<file path="config.mk">
export PLATFORM = ihp-sg13g2
export DESIGN_NAME = mult_div_unit
export DESIGN_NICKNAME = d
export VERILOG_FILES = /design/src/rtl/mult_div_unit.sv
export SDC_FILE = /design/constraint.sdc
export NUM_CORES = 1
export LEC_CHECK = 0
export BUFFER_PORTS_ARGS = -buffer_cell sg13g2_buf_2
export CAP_MARGIN = 15
export CORE_MARGIN = 18
export CORE_UTILIZATION = 45
export CTS_BUF_LIST = sg13g2_buf_8 sg13g2_buf_16
export DETAILED_ROUTE_END_ITERATION = 12
export PLACE_DENSITY_LB_ADDON = 0.12
export SLEW_MARGIN = 10
export SYNTH_ARGS = -nofsm -noshare
export SYNTH_HDL_FRONTEND = slang
export SYNTH_SLANG_ARGS = --single-unit
</file>
<file path="constraint.sdc">
create_clock -name CLK -period 5.1 [get_ports CLK]
set_input_delay 0.51 -clock CLK [delete_from_list [all_inputs] [get_ports CLK]]
set_output_delay 0.51 -clock CLK [all_outputs]
set_load 0.05 [all_outputs]
</file>
<file path="src/rtl/mult_div_unit.sv">
// Iterative signed/unsigned multiply/divide unit (one bit per cycle, HI/LO result pair).
// Optional macro MDU_EARLY_TERM_EN: multiply ends early once the remaining multiplier bits are zero.
module mult_div_unit #(
  parameter int WIDTH = 32
) (
  input  logic             CLK,
  input  logic             RST,
  input  logic             start,
  input  logic [1:0]       op,
  input  logic [WIDTH-1:0] port_a,
  input  logic [WIDTH-1:0] port_b,
  output logic             busy,
  output logic             done,
  output logic [WIDTH-1:0] hi,
  output logic [WIDTH-1:0] lo,
  output logic             div_zero,
  output logic             zero
);
  localparam int CW = $clog2(WIDTH + 1);

  typedef enum logic [1:0] {IDLE = 2'b00, CALC = 2'b01, FIX = 2'b10, DONE = 2'b11} state_t;

  state_t           state_q, state_d;
  logic [1:0]       op_q, op_d;
  logic             sa_q, sa_d, sb_q, sb_d;
  logic [CW-1:0]    cnt_q, cnt_d;
  logic [WIDTH-1:0] acc_q, acc_d, q_q, q_d, mc_q, mc_d;
  logic [WIDTH-1:0] hi_q, hi_d, lo_q, lo_d;
  logic             busy_q, busy_d, done_q, done_d, dz_q, dz_d, zero_q, zero_d;

  logic [WIDTH-1:0]   mag_a_s, mag_b_s, acc_step_s, q_step_s, quot_s, rem_s;
  logic [WIDTH:0]     sum_s, shl_s, diff_s;
  logic [2*WIDTH-1:0] prod_s;
  logic               accept_s;

  // acc holds product-high / remainder, q holds multiplier->product-low / dividend->quotient
  always_comb begin
    mag_a_s = (op[0] && port_a[WIDTH-1]) ? -port_a : port_a;
    mag_b_s = (op[0] && port_b[WIDTH-1]) ? -port_b : port_b;
    sum_s   = {1'b0, acc_q} + (q_q[0] ? {1'b0, mc_q} : {(WIDTH+1){1'b0}});
    shl_s   = {acc_q, q_q[WIDTH-1]};
    diff_s  = shl_s - {1'b0, mc_q};
    if (op_q[1]) begin
      acc_step_s = diff_s[WIDTH] ? shl_s[WIDTH-1:0] : diff_s[WIDTH-1:0];
      q_step_s   = {q_q[WIDTH-2:0], ~diff_s[WIDTH]};
    end else begin
      acc_step_s = sum_s[WIDTH:1];
      q_step_s   = {sum_s[0], q_q[WIDTH-1:1]};
    end
`ifdef MDU_EARLY_TERM_EN
    // after an early exit the product still sits cnt_q bits too high
    prod_s = {acc_q, q_q} >> cnt_q;
`else
    prod_s = {acc_q, q_q};
`endif
    if (sa_q ^ sb_q) begin
      prod_s = -prod_s;
      quot_s = -q_q;
    end else begin
      quot_s = q_q;
    end
    rem_s = sa_q ? -acc_q : acc_q;
  end

  // next-state and result-register logic
  always_comb begin
    state_d  = state_q;
    op_d     = op_q;
    sa_d     = sa_q;
    sb_d     = sb_q;
    cnt_d    = cnt_q;
    acc_d    = acc_q;
    q_d      = q_q;
    mc_d     = mc_q;
    hi_d     = hi_q;
    lo_d     = lo_q;
    dz_d     = dz_q;
    accept_s = start && ((state_q == IDLE) || (state_q == DONE));
    case (state_q)
      IDLE, DONE: begin
        if (accept_s) begin
          op_d  = op;
          sa_d  = op[0] & port_a[WIDTH-1];
          sb_d  = op[0] & port_b[WIDTH-1];
          cnt_d = CW'(WIDTH);
          acc_d = {WIDTH{1'b0}};
          if (op[1]) begin
            q_d  = mag_a_s;
            mc_d = mag_b_s;
          end else begin
            q_d  = mag_b_s;
            mc_d = mag_a_s;
          end
          if (op[1] && (port_b == {WIDTH{1'b0}})) begin
            state_d = DONE;
            hi_d    = port_a;
            lo_d    = {WIDTH{1'b1}};
            dz_d    = 1'b1;
          end else begin
            state_d = CALC;
          end
        end else begin
          state_d = IDLE;
        end
      end
      CALC: begin
        acc_d = acc_step_s;
        q_d   = q_step_s;
        cnt_d = cnt_q - CW'(1);
        if (cnt_q == CW'(1)) begin
          state_d = FIX;
        end else begin
          state_d = CALC;
        end
`ifdef MDU_EARLY_TERM_EN
        if (!op_q[1] && ((q_step_s & ~({WIDTH{1'b1}} << (cnt_q - CW'(1)))) == {WIDTH{1'b0}})) begin
          state_d = FIX;
        end else begin
          state_d = state_d;
        end
`endif
      end
      FIX: begin
        state_d = DONE;
        dz_d    = 1'b0;
        if (op_q[1]) begin
          hi_d = rem_s;
          lo_d = quot_s;
        end else begin
          hi_d = prod_s[2*WIDTH-1:WIDTH];
          lo_d = prod_s[WIDTH-1:0];
        end
      end
      default: begin
        state_d = IDLE;
      end
    endcase
    busy_d = (state_d == CALC) || (state_d == FIX);
    done_d = (state_d == DONE);
    zero_d = (hi_d == {WIDTH{1'b0}}) && (lo_d == {WIDTH{1'b0}});
  end

  // state and registered outputs
  always_ff @(posedge CLK or posedge RST) begin
    if (RST) begin
      state_q <= IDLE;
      op_q    <= 2'b00;
      sa_q    <= 1'b0;
      sb_q    <= 1'b0;
      cnt_q   <= {CW{1'b0}};
      acc_q   <= {WIDTH{1'b0}};
      q_q     <= {WIDTH{1'b0}};
      mc_q    <= {WIDTH{1'b0}};
      hi_q    <= {WIDTH{1'b0}};
      lo_q    <= {WIDTH{1'b0}};
      busy_q  <= 1'b0;
      done_q  <= 1'b0;
      dz_q    <= 1'b0;
      zero_q  <= 1'b1;
    end else begin
      state_q <= state_d;
      op_q    <= op_d;
      sa_q    <= sa_d;
      sb_q    <= sb_d;
      cnt_q   <= cnt_d;
      acc_q   <= acc_d;
      q_q     <= q_d;
      mc_q    <= mc_d;
      hi_q    <= hi_d;
      lo_q    <= lo_d;
      busy_q  <= busy_d;
      done_q  <= done_d;
      dz_q    <= dz_d;
      zero_q  <= zero_d;
    end
  end

  assign busy     = busy_q;
  assign done     = done_q;
  assign hi       = hi_q;
  assign lo       = lo_q;
  assign div_zero = dz_q;
  assign zero     = zero_q;

endmodule

</file>
==> results by group, run 1 <==
Routing
  • Antenna-violating nets left: 0
  • Number of remaining DRC errors: 0
  • Via Count: 16,413
  • Routed wirelength normalized by instance count: 32.9 um
  • Number of optimization iterations in the first detailed-route pass: 5
  • Final Routed Wirelength: 80,000 um
  • Wire length the detailed router placed on Metal2: 37,800 um
  • Number of violations reported at the end of detailed-routing iteration 0: 1,149
  • Detail Route Metal3 WL: 37,800 um
  • Via density: 6.74
  • Routed wl Metal4: 4370 um

Timing
  • Count of endpoints failing setup in the final report: 0
  • Maximum operating frequency: 0.255 GHz
  • Final-report max-slew violation count: 0
  • Max Clock Skew: 0.00645 ns
  • Final Hold Viols: 0
  • Max transition margin: 0.786
  • Tcrit/Tclk final: 0.770
  • Sum of negative setup slack: 0 ns
  • Slew at the pin with the worst max-slew slack: 0.536 ns
  • Fin worst setup slack: 1.17 ns
  • Clock period minus worst slack: 3.93 ns
  • RSZ-0062 raised after global routing: false
  • Number of max-fanout violations in the final report: 1

Synthesis
  • Top flip-flop cell by instance count after synthesis: sg13g2_dfrbpq_1
  • Number of nets in the synthesized netlist: 2,387
  • Number of distinct library cell variants in the gate-level netlist after synthesis: 36
  • Total standard cell area after synthesis: 29,100 sq um
  • Library cell occupying the most area in the post-synthesis netlist: sg13g2_dfrbpq_1
  • Number of flip-flops and latches in the synthesized netlist: 175
  • Sequential-to-total area share from yosys stat: 0.295
  • Commonest cells post-synth: sg13g2_o21ai_1, sg13g2_nand2_1, sg13g2_buf_1
  • Total number of yosys warnings: 1
  • Synth Area per Inst: 12.5 sq um
  • Yosys top cell area share: 0.295
  • Number of instances in the synthesized netlist: 2,318
  • Top cells by area, synth: sg13g2_dfrbpq_1, sg13g2_o21ai_1, sg13g2_xnor2_1
  • Most repeated cell in the gate-level netlist after synthesis: sg13g2_o21ai_1

Worst setup path
  • CP endpoint kind: register
  • Arrival time at the worst endpoint: 4.19 ns
  • Required time of the critical path: 5.36 ns
  • Startpoint Class: register
  • FF-to-FF Start: q_q[0]
  • Crit-path max FO: 8
  • Critical path type: register to register
  • Cell depth of the worst flop-to-flop path: 17
  • Slack of the worst reg-to-reg path: 1.17 ns
  • Startpoint of the worst setup timing path: q_q[0]

Placement
  • HPWL reported at the end of detailed placement: 66,300 um
  • Buffers added on ports: 136
  • Routability congestion estimate from global placement: 0.572
  • Post-place setup slack: 1.24 ns

Layout
  • Final Util: 0.483
  • Share of layout cells above drive strength 1: 0.0838
  • Layout area overhead: 6.87%
  • Layout Nets: 2,491
  • Diode insertion count for antenna repair: 0

CTS
  • Buffer depth of the longest clock path: 3
  • CTS tree: built
  • H-tree levels: 5
  • Clock transition at the registers of the reported paths: 0.03 ns
  • Total CTS buffers: 49
  • Number of buffers inserted by post-CTS setup repair: 0
  • Library cell used as clock root buffer: sg13g2_buf_8
  • Number of clock sinks: 175
  • Clk Latency, worst-skew pair: 0.39 ns
  • Count of instances resized after the clock tree is built: 0
  • Number of hold-repair buffers added at the cts stage: 0

Status
  • Violated checks: fanout limit
  • Outcome: finished with violations

Pwr
  • Power per cell area: 329 nW/um^2
  • Peak supply drop: 7970 uV
  • LEAKAGE: 2210 nW

Global route
  • Pin count of the biggest net entering global routing: 17
  • Number of global-route vias before repair: 16,081
  • Global-route wire length before repair: 119,000 um
  • Combined global-route utilization of all metal layers: 0.123
  • Initial antenna violation count: 0
  • Total congestion overflow after global routing: 0

Worst hold path
  • WHS Path Cells: 1
  • HP Class: register to register
  • Worst Min Path Start: cnt_q[5]

Floorplanning
  • Floorplan die height: 290 um
  • I/O pins: 137
  • Core region area: 64,300 sq um
  • Floorplan row count: 67
  • Initial core utilization: 0.452
  • Total number of tap cells: 0
  • Area of the die: 84,200 sq um
  • Die X-Extent: 290 um

Run
  • Max_cap viols: 0
[state kept, by name, summed over array words and instances (netlist names)]
signal / cells
sb_q: 1
done: 1
div_zero: 1
busy: 1
lo: 32
mc_q: 32
cnt_q: 6
op_q: 1
sa_q: 1
acc_q: 32
zero: 1
state_q: 2
hi: 32
q_q: 32
[kinds of logic after synthesis]
group           synth area share
compound gates             0.210
xor+xnor                   0.118
buf+inv                   0.0986
flops                      0.295
mux                       0.0312
simple gates               0.247
[cells in the final DEF, fill, tap and decap left out, drive strengths merged, types with 19 or more instances in the layout]
cell type,count
or2,25
dfrbpq,175
nand3,47
xor2,65
nand2,267
mux2,50
a21o,27
nand4,19
nand2b,73
a22oi,68
inv,101
a221oi,25
a21oi,209
nor2,203
o21ai,305
nor2b,26
xnor2,172
and2,41
nor4,35
nor3,54
buf,402
[metal layers]
metal	vias to the layer above	global-route usage	share of wire
Metal1	8109	-	-
Metal2	7773	0.280	0.47
Metal3	525	0.209	0.47
Metal4	6	0.00963	0.055
Metal5	-	0	0.00075
[path summary, 6_finish.rpt]
kind	end
min in group asynchronous	hi[19]
max reg2reg	zero
min	cnt_q[5]
min reg2reg	cnt_q[5]
max	zero
max in group asynchronous	cnt_q[0]
[per-stage QoR]
step,cell area (sq um),total power [mW],std cells,hold slack (ns)
after detailed placement,29500,8.73,2371,0.280
after CTS,31100,10.2,2435,0.287
after global routing,31100,10.9,2435,0.300
final,31100,10.2,2435,0.287
after floorplan,29100,7.42,2318,0.260
after global placement,29500,8.69,2371,0.277
[cell type report]
class | instances | area, sq um
clock buffer | 49 | 1500
clock inverter | 15 | 81.6
fill | 4028 | 33200
inverter | 86 | 468
multi-input combinational | 1757 | 17600
sequential | 175 | 8570
timing repair buffer | 353 | 2810
[power breakdown]
part | internal (mW) | switching (mW)
combinational | 2.01 | 3.43
sequential | 2.79 | 0.564
clock | 0.941 | 0.498
total | 5.74 | 4.49
[critical path, stage by stage, from the launching register on]
cell             delay [ns]
sg13g2_dfrbpq_1        0.29
sg13g2_or4_1           0.29
sg13g2_or4_1           0.25
sg13g2_nor4_2          0.28
sg13g2_nand4_1         0.28
sg13g2_nor4_2          0.19
sg13g2_nand3b_1        0.18
sg13g2_or4_1           0.24
sg13g2_nor4_2          0.35
sg13g2_or2_2           0.27
sg13g2_buf_1           0.16
sg13g2_o21ai_1         0.08
sg13g2_xor2_1          0.12
sg13g2_nand2_1         0.05
sg13g2_o21ai_1         0.06
sg13g2_nor4_1          0.31
sg13g2_nand4_1         0.19
sg13g2_or4_1           0.20
No activity file was read; power rests on OpenSTA's default activity.
==> inputs of run 2 (changes only) <==
==> constraint.sdc (replaced) <==
create_clock -name CLK -period 3.4 [get_ports CLK]
set_input_delay 0.34 -clock CLK [delete_from_list [all_inputs] [get_ports CLK]]
set_output_delay 0.34 -clock CLK [all_outputs]
set_load 0.05 [all_outputs]
==> results by group, run 2 (same netlist as run 1, synthesis figures left out) <==
Floorplanning
  • Core region area: 64,300 sq um (unchanged)
  • Die X-Extent: 290 um (unchanged)
  • Floorplan row count: 67 (unchanged)
  • I/O pins: 137 (unchanged)
  • Floorplan die height: 290 um (unchanged)
  • Initial core utilization: 0.452 (unchanged)
  • Total number of tap cells: 0 (unchanged)
  • Area of the die: 84,200 sq um (unchanged)

Worst setup path
  • Required time of the critical path: 3.67 ns (-1.69 ns)
  • Crit-path max FO: 5 (-3)
  • Arrival time at the worst endpoint: 3.51 ns (-0.68 ns)
  • Startpoint Class: register
  • CP endpoint kind: register
  • Critical path type: register to register

Timing
  • Sum of negative setup slack: 0 ns (unchanged)
  • Number of max-fanout violations in the final report: 1 (unchanged)
  • Max transition margin: 0.791 (+0.00459)
  • Slew at the pin with the worst max-slew slack: 0.525 ns (-0.0115 ns)
  • Final-report max-slew violation count: 0 (unchanged)
  • Maximum operating frequency: 0.308 GHz (+21%)
  • Final Hold Viols: 0 (unchanged)
  • Final Hold Slack: 0.191 ns (-0.0965 ns)
  • Fin worst setup slack: 0.152 ns (-1.02 ns)
  • Clock period minus worst slack: 3.25 ns (-0.681 ns)
  • Count of endpoints failing setup in the final report: 0 (unchanged)
  • Max Clock Skew: 0.0113 ns (+0.00485 ns)
  • RSZ-0062 raised after global routing: true
  • Tcrit/Tclk final: 0.955 (+0.185)

Routing
  • Antenna-violating nets left: 0 (unchanged)
  • Number of violations reported at the end of detailed-routing iteration 0: 1,325 (+15%)
  • Final Routed Wirelength: 81,800 um (+2.2%)
  • Wire length the detailed router placed on Metal2: 36,900 um (-2.3%)
  • Number of optimization iterations in the first detailed-route pass: 5 (unchanged)
  • Routed wirelength normalized by instance count: 32.4 um (-1.4%)
  • Detail Route Metal3 WL: 39,300 um (+3.9%)
  • Routed wl Metal4: 5460 um (+25%)
  • Via density: 6.70 (-0.57%)
  • Via Count: 16,916 (+3.1%)
  • Number of remaining DRC errors: 0 (unchanged)

Placement
  • Placed Cells: 2,415 (+1.9%)
  • HPWL reported at the end of detailed placement: 67,400 um (+1.6%)
  • Post-place setup slack: 0.0763 ns (-1.16 ns)
  • Buffers added on ports: 136 (unchanged)
  • Instance area after placement: 29,900 sq um (+1.4%)
  • Routability congestion estimate from global placement: 0.556 (-2.7%)

CTS
  • Buffer depth of the longest clock path: 3 (unchanged)
  • H-tree levels: 5 (unchanged)
  • Clock transition at the registers of the reported paths: 0.03 ns (about the same)
  • Number of hold-repair buffers added at the cts stage: 0 (unchanged)
  • Total CTS buffers: 49 (unchanged)
  • Clk Latency, worst-skew pair: 0.39 ns (about the same)
  • Number of clock sinks: 175 (unchanged)
  • Library cell used as clock root buffer: sg13g2_buf_8
  • CTS tree: built

Global route
  • Global-route wire length before repair: 120,000 um (+1.4%)
  • Initial antenna violation count: 0 (unchanged)
  • Total congestion overflow after global routing: 0 (unchanged)
  • Pin count of the biggest net entering global routing: 17 (unchanged)
  • Combined global-route utilization of all metal layers: 0.125 (+0.00208)
  • Number of global-route vias before repair: 16,414 (+2.1%)

Pwr
  • LEAKAGE: 2160 nW (-2.2%)
  • Power per cell area: 498 nW/um^2 (+51%)
  • Peak supply drop: 15,100 uV (+89%)
  • Post-route total power: 15.9 mW (+55%)

Layout
  • Final Instance Count excl. Fillers: 2,524 (+3.7%)
  • Layout Nets: 2,580 (+3.6%)
  • Most common library cell in the layout ignoring fill and taps: sg13g2_o21ai_1
  • Post-route cell area: 31,900 sq um (+2.8%)
  • Share of layout cells above drive strength 1: 0.0947 (+0.0109)
  • Final Util: 0.497 (+0.0137)
  • Commonest cells after routing, fill and taps aside: sg13g2_o21ai_1, sg13g2_buf_1, sg13g2_nand2_1
  • Filler Cell Count: 3,978 (-1.2%)
  • Layout area overhead: 9.91%
  • Diode insertion count for antenna repair: 0 (unchanged)

Status
  • Violated checks: fanout limit
  • Outcome: finished with violations

Run
  • Max_cap viols: 0 (unchanged)

Worst hold path
  • HP Class: input pin to register
run 2: timing repair:
action | CTS | global route
resized for setup | 0 | 15
endpoints found under the hold margin | 0 | 0
setup endpoints to repair | 0 | 34
setup buffers | 0 | 45
run 2: layout make-up:
type                    instances  area [sq um]  area share
multi-input cells            1757         17700       0.554
flip-flops and latches        175          8570       0.268
repair buffers                442          3620       0.113
clock buffers                  49          1500      0.0471
inverters                      86           470      0.0147
clock inverters                15          81.6     0.00256
run 2: critical path: stages, from the launching register on:
cell and delay, ns:
sg13g2_dfrbpq_1 0.17, sg13g2_or4_1 0.22, sg13g2_or4_1 0.26, sg13g2_nor4_2 0.15
sg13g2_nand4_1 0.19, sg13g2_nor4_2 0.18, sg13g2_nand3b_1 0.17, sg13g2_or4_1 0.26
sg13g2_nor4_2 0.24, sg13g2_buf_1 0.17, sg13g2_a221oi_1 0.16, sg13g2_xnor2_1 0.12
sg13g2_o21ai_1 0.10, sg13g2_or4_1 0.23, sg13g2_nor4_1 0.14, sg13g2_nand4_1 0.18
sg13g2_or4_1 0.19
run 2: report_power, final:
group / internal, mW / switching [mW] / total [mW]
logic: 3.43 / 5.29 / 8.72
clock network: 1.41 / 0.747 / 2.16
registers: 4.19 / 0.828 / 5.02
run 2: worst paths after layout:
path | start | to | slack [ns] | depth (start not counted)
worst max-delay path | q_q[3] | zero | 0.15 | 16
worst min-delay path | start | state_q[0] | 0.19 | 3
worst min register to register | cnt_q[5] | cnt_q[5] | 0.29 | 1
min in group asynchronous | RST | mc_q[4] | 0.28 | 2
max in group asynchronous | RST | mc_q[17] | 2.00 | 6
worst max register to register | q_q[3] | zero | 0.15 | 16
run 2: per-layer routing:
layer	GRT usage	part of all wire
Metal2	0.286	0.45
Metal3	0.215	0.48
Metal4	0.00658	0.067
Metal5	0	0.0015
==> inputs of run 3 (changes only) <==
--- a/config.mk
+++ b/config.mk
@@ -11,7 +11,9 @@
 export CORE_UTILIZATION = 45
 export CTS_BUF_LIST = sg13g2_buf_8 sg13g2_buf_16
 export DETAILED_ROUTE_END_ITERATION = 12
-export PLACE_DENSITY_LB_ADDON = 0.12
+export MAX_ROUTING_LAYER = Metal4
+export PLACE_DENSITY = 0.67
+export SETUP_SLACK_MARGIN = 0.3
 export SLEW_MARGIN = 10
 export SYNTH_ARGS = -nofsm -noshare
 export SYNTH_HDL_FRONTEND = slang
==> results by group, run 3 (same netlist as run 1, synthesis figures left out) <==
Status
  • Outcome: finished with violations
  • Violated checks: fanout limit

Timing
  • Clock period minus worst slack: 3.17 ns (-0.0738 ns)
  • Sum of negative setup slack: 0 ns (unchanged)
  • Maximum operating frequency: 0.315 GHz (+2.3%)
  • Final Hold Slack: 0.206 ns (+0.0147 ns)
  • Max Clock Skew: 0.00914 ns (-0.00217 ns)
  • RSZ-0062 raised after global routing: true
  • Count of endpoints failing setup in the final report: 0 (unchanged)
  • Final Hold Viols: 0 (unchanged)
  • Tcrit/Tclk final: 0.934 (-0.0217)
  • Max transition margin: 0.769 (-0.0218)
  • Fin worst setup slack: 0.226 ns (+0.0738 ns)
  • Final-report max-slew violation count: 0 (unchanged)
  • Number of max-fanout violations in the final report: 1 (unchanged)
  • Slew at the pin with the worst max-slew slack: 0.579 ns (+0.0548 ns)

Pwr
  • Power per cell area: 514 nW/um^2 (+3.3%)
  • Sequential fraction of design power: 0.299 (-0.017)
  • Proportion of total power due to net switching: 0.428 (-0.00377)
  • Internal power component: 9.60 mW (+6.2%)
  • Clock network power share: 0.128 (-0.008)
  • Peak supply drop: 8140 uV (-46%)
  • Net switching power: 7.17 mW (+4.6%)
  • Part of the total power dissipated in combinational logic: 0.573 (+0.025)
  • LEAKAGE: 2150 nW (-0.32%)
  • Post-route total power: 16.8 mW (+5.5%)

Routing
  • Number of violations reported at the end of detailed-routing iteration 0: 1,319 (-0.45%)
  • Routed wirelength normalized by instance count: 31.6 um (-2.3%)
  • Number of remaining DRC errors: 0 (unchanged)
  • Number of optimization iterations in the first detailed-route pass: 5 (unchanged)
  • Final Routed Wirelength: 81,000 um (-0.94%)
  • Antenna-violating nets left: 0 (unchanged)
  • Via density: 6.81 (+1.6%)
  • Via Count: 17,430 (+3.0%)

Global route
  • Combined global-route utilization of all metal layers: 0.169 (+0.0439)
  • Pin count of the biggest net entering global routing: 17 (unchanged)
  • Number of global-route vias before repair: 16,401 (-0.079%)
  • Initial antenna violation count: 0 (unchanged)
  • Global-route wire length before repair: 119,000 um (-0.64%)
  • Total congestion overflow after global routing: 0 (unchanged)

Layout
  • Commonest cells after routing, fill and taps aside: sg13g2_o21ai_1, sg13g2_buf_1, sg13g2_nand2_1
  • Most common library cell in the layout ignoring fill and taps: sg13g2_o21ai_1
  • Multi-input gate area in the final layout: 17,900 sq um (+1.2%)
  • Filler Cell Count: 3,846 (-3.3%)
  • Layout area overhead: 12.2%
  • Share of layout cells above drive strength 1: 0.117 (+0.0221)
  • Sequential cell area: 8580 sq um (+0.11%)
  • Diode insertion count for antenna repair: 0 (unchanged)
  • Layout Nets: 2,616 (+1.4%)

CTS
  • Buffer depth of the longest clock path: 3 (unchanged)
  • H-tree levels: 5 (unchanged)
  • Clock transition at the registers of the reported paths: 0.03 ns (about the same)
  • Library cell used as clock root buffer: sg13g2_buf_8
  • CTS tree: built
  • Number of clock sinks: 175 (unchanged)
  • Total CTS buffers: 49 (unchanged)
  • Clk Latency, worst-skew pair: 0.38 ns (about the same)

Worst setup path
  • Cell depth of the worst flop-to-flop path: 18 (+2)
  • Startpoint Class: register
  • Critical path type: register to register
  • CP endpoint kind: register
  • Crit-path max FO: 6 (+1)
  • Required time of the critical path: 3.66 ns (about the same)
  • FF-to-FF Start: q_q[0]
  • Startpoint of the worst setup timing path: q_q[0]
  • Arrival time at the worst endpoint: 3.44 ns (-0.07 ns)

Placement
  • Buffers added on ports: 136 (unchanged)
  • HPWL reported at the end of detailed placement: 65,400 um (-2.9%)
  • Post-place setup slack: -0.0104 ns (-0.0867 ns)
  • Routability congestion estimate from global placement: 0.730 (+31%)

Floorplanning
  • Total number of tap cells: 0 (unchanged)
  • I/O pins: 137 (unchanged)
  • Floorplan die height: 290 um (unchanged)
  • Floorplan row count: 67 (unchanged)
  • Core region area: 64,300 sq um (unchanged)
  • Area of the die: 84,200 sq um (unchanged)
  • Initial core utilization: 0.452 (unchanged)
  • Die X-Extent: 290 um (unchanged)

Run
  • Max_cap viols: 0 (unchanged)

Worst hold path
  • WHS Path Cells: 3 (unchanged)
  • HP Class: input pin to register
  • Worst Min Path Start: start
[run 3: cell types whose count changed in the layout (fill, tap and decap cells not counted), sizes merged]
cell,before,now
buf,491,527
[run 3: path summary, 6_finish.rpt]
check,end,slack [ns]
max in group asynchronous,lo[5],2.11
hold / removal,state_q[0],0.21
hold reg to reg,cnt_q[5],0.29
min in group asynchronous,mc_q[0],0.50
setup reg to reg,zero,0.23
setup / recovery,zero,0.23
[run 3: per-layer routing]
layer,GRT usage,vias up,wire (um),share of wire
Metal5,-,-,0,0
Metal1,-,8375,-,-
Metal3,0.199,920,36800,0.45
Metal4,0.0169,0,7450,0.092
Metal2,0.282,8135,36700,0.45
[run 3: final cells by class]
cell class | count | area share
clock buffers | 49 | 0.0461
clock inverters | 15 | 0.00250
inverters | 86 | 0.0144
multi-input cells | 1757 | 0.549
flip-flops and latches | 175 | 0.263
repair buffers | 478 | 0.125
[run 3: worst max-delay path, stage by stage (launching register included)]
cell and delay [ns]:
sg13g2_dfrbpq_1 0.17, sg13g2_or4_1 0.23, sg13g2_or4_1 0.19, sg13g2_nor4_2 0.15, sg13g2_nand4_1 0.21, sg13g2_nor4_2 0.21
sg13g2_nand3b_1 0.16, sg13g2_or4_1 0.29, sg13g2_nor4_2 0.15, sg13g2_buf_2 0.15, sg13g2_nor2_2 0.10, sg13g2_a21oi_2 0.13
sg13g2_buf_1 0.12, sg13g2_o21ai_1 0.09, sg13g2_xnor2_1 0.11, sg13g2_a21oi_1 0.13, sg13g2_nor4_2 0.18, sg13g2_nand3_1 0.10
sg13g2_or4_1 0.19
[run 3: per-stage QoR]
| step | utilization | instance area, sq um | instances |
|---|---|---|---|
| 2_1_floorplan | - | 29100 | 2318 |
| 3_3_place_gp | 0.464 | 29900 | 2416 |
| 3_5_place_dp | 0.464 | 29900 | 2416 |
| 4_1_cts | 0.493 | 31700 | 2505 |
| 5_1_grt | 0.507 | 32600 | 2560 |
| 6_report | 0.507 | 32600 | 2560 |
[run 3: timing repair]
item | in CTS | in global routing
hold buffers | 0 | 0
setup endpoints to repair | 33 | 42
setup buffers | 25 | 55
gates resized for setup | 19 | 71
pin swaps | 30 | 62
gates cloned | 0 | 0
[run 3: power groups by stage]
stage	Sequential, mW	Combinational [mW]	Clock [mW]
detailed placement	5.01	8.23	0
finish	5.02	9.61	2.14
global placement	5.00	8.08	0
floorplan	4.97	6.14	0
CTS	5.00	8.42	2.14
global route	5.10	10.4	2.24
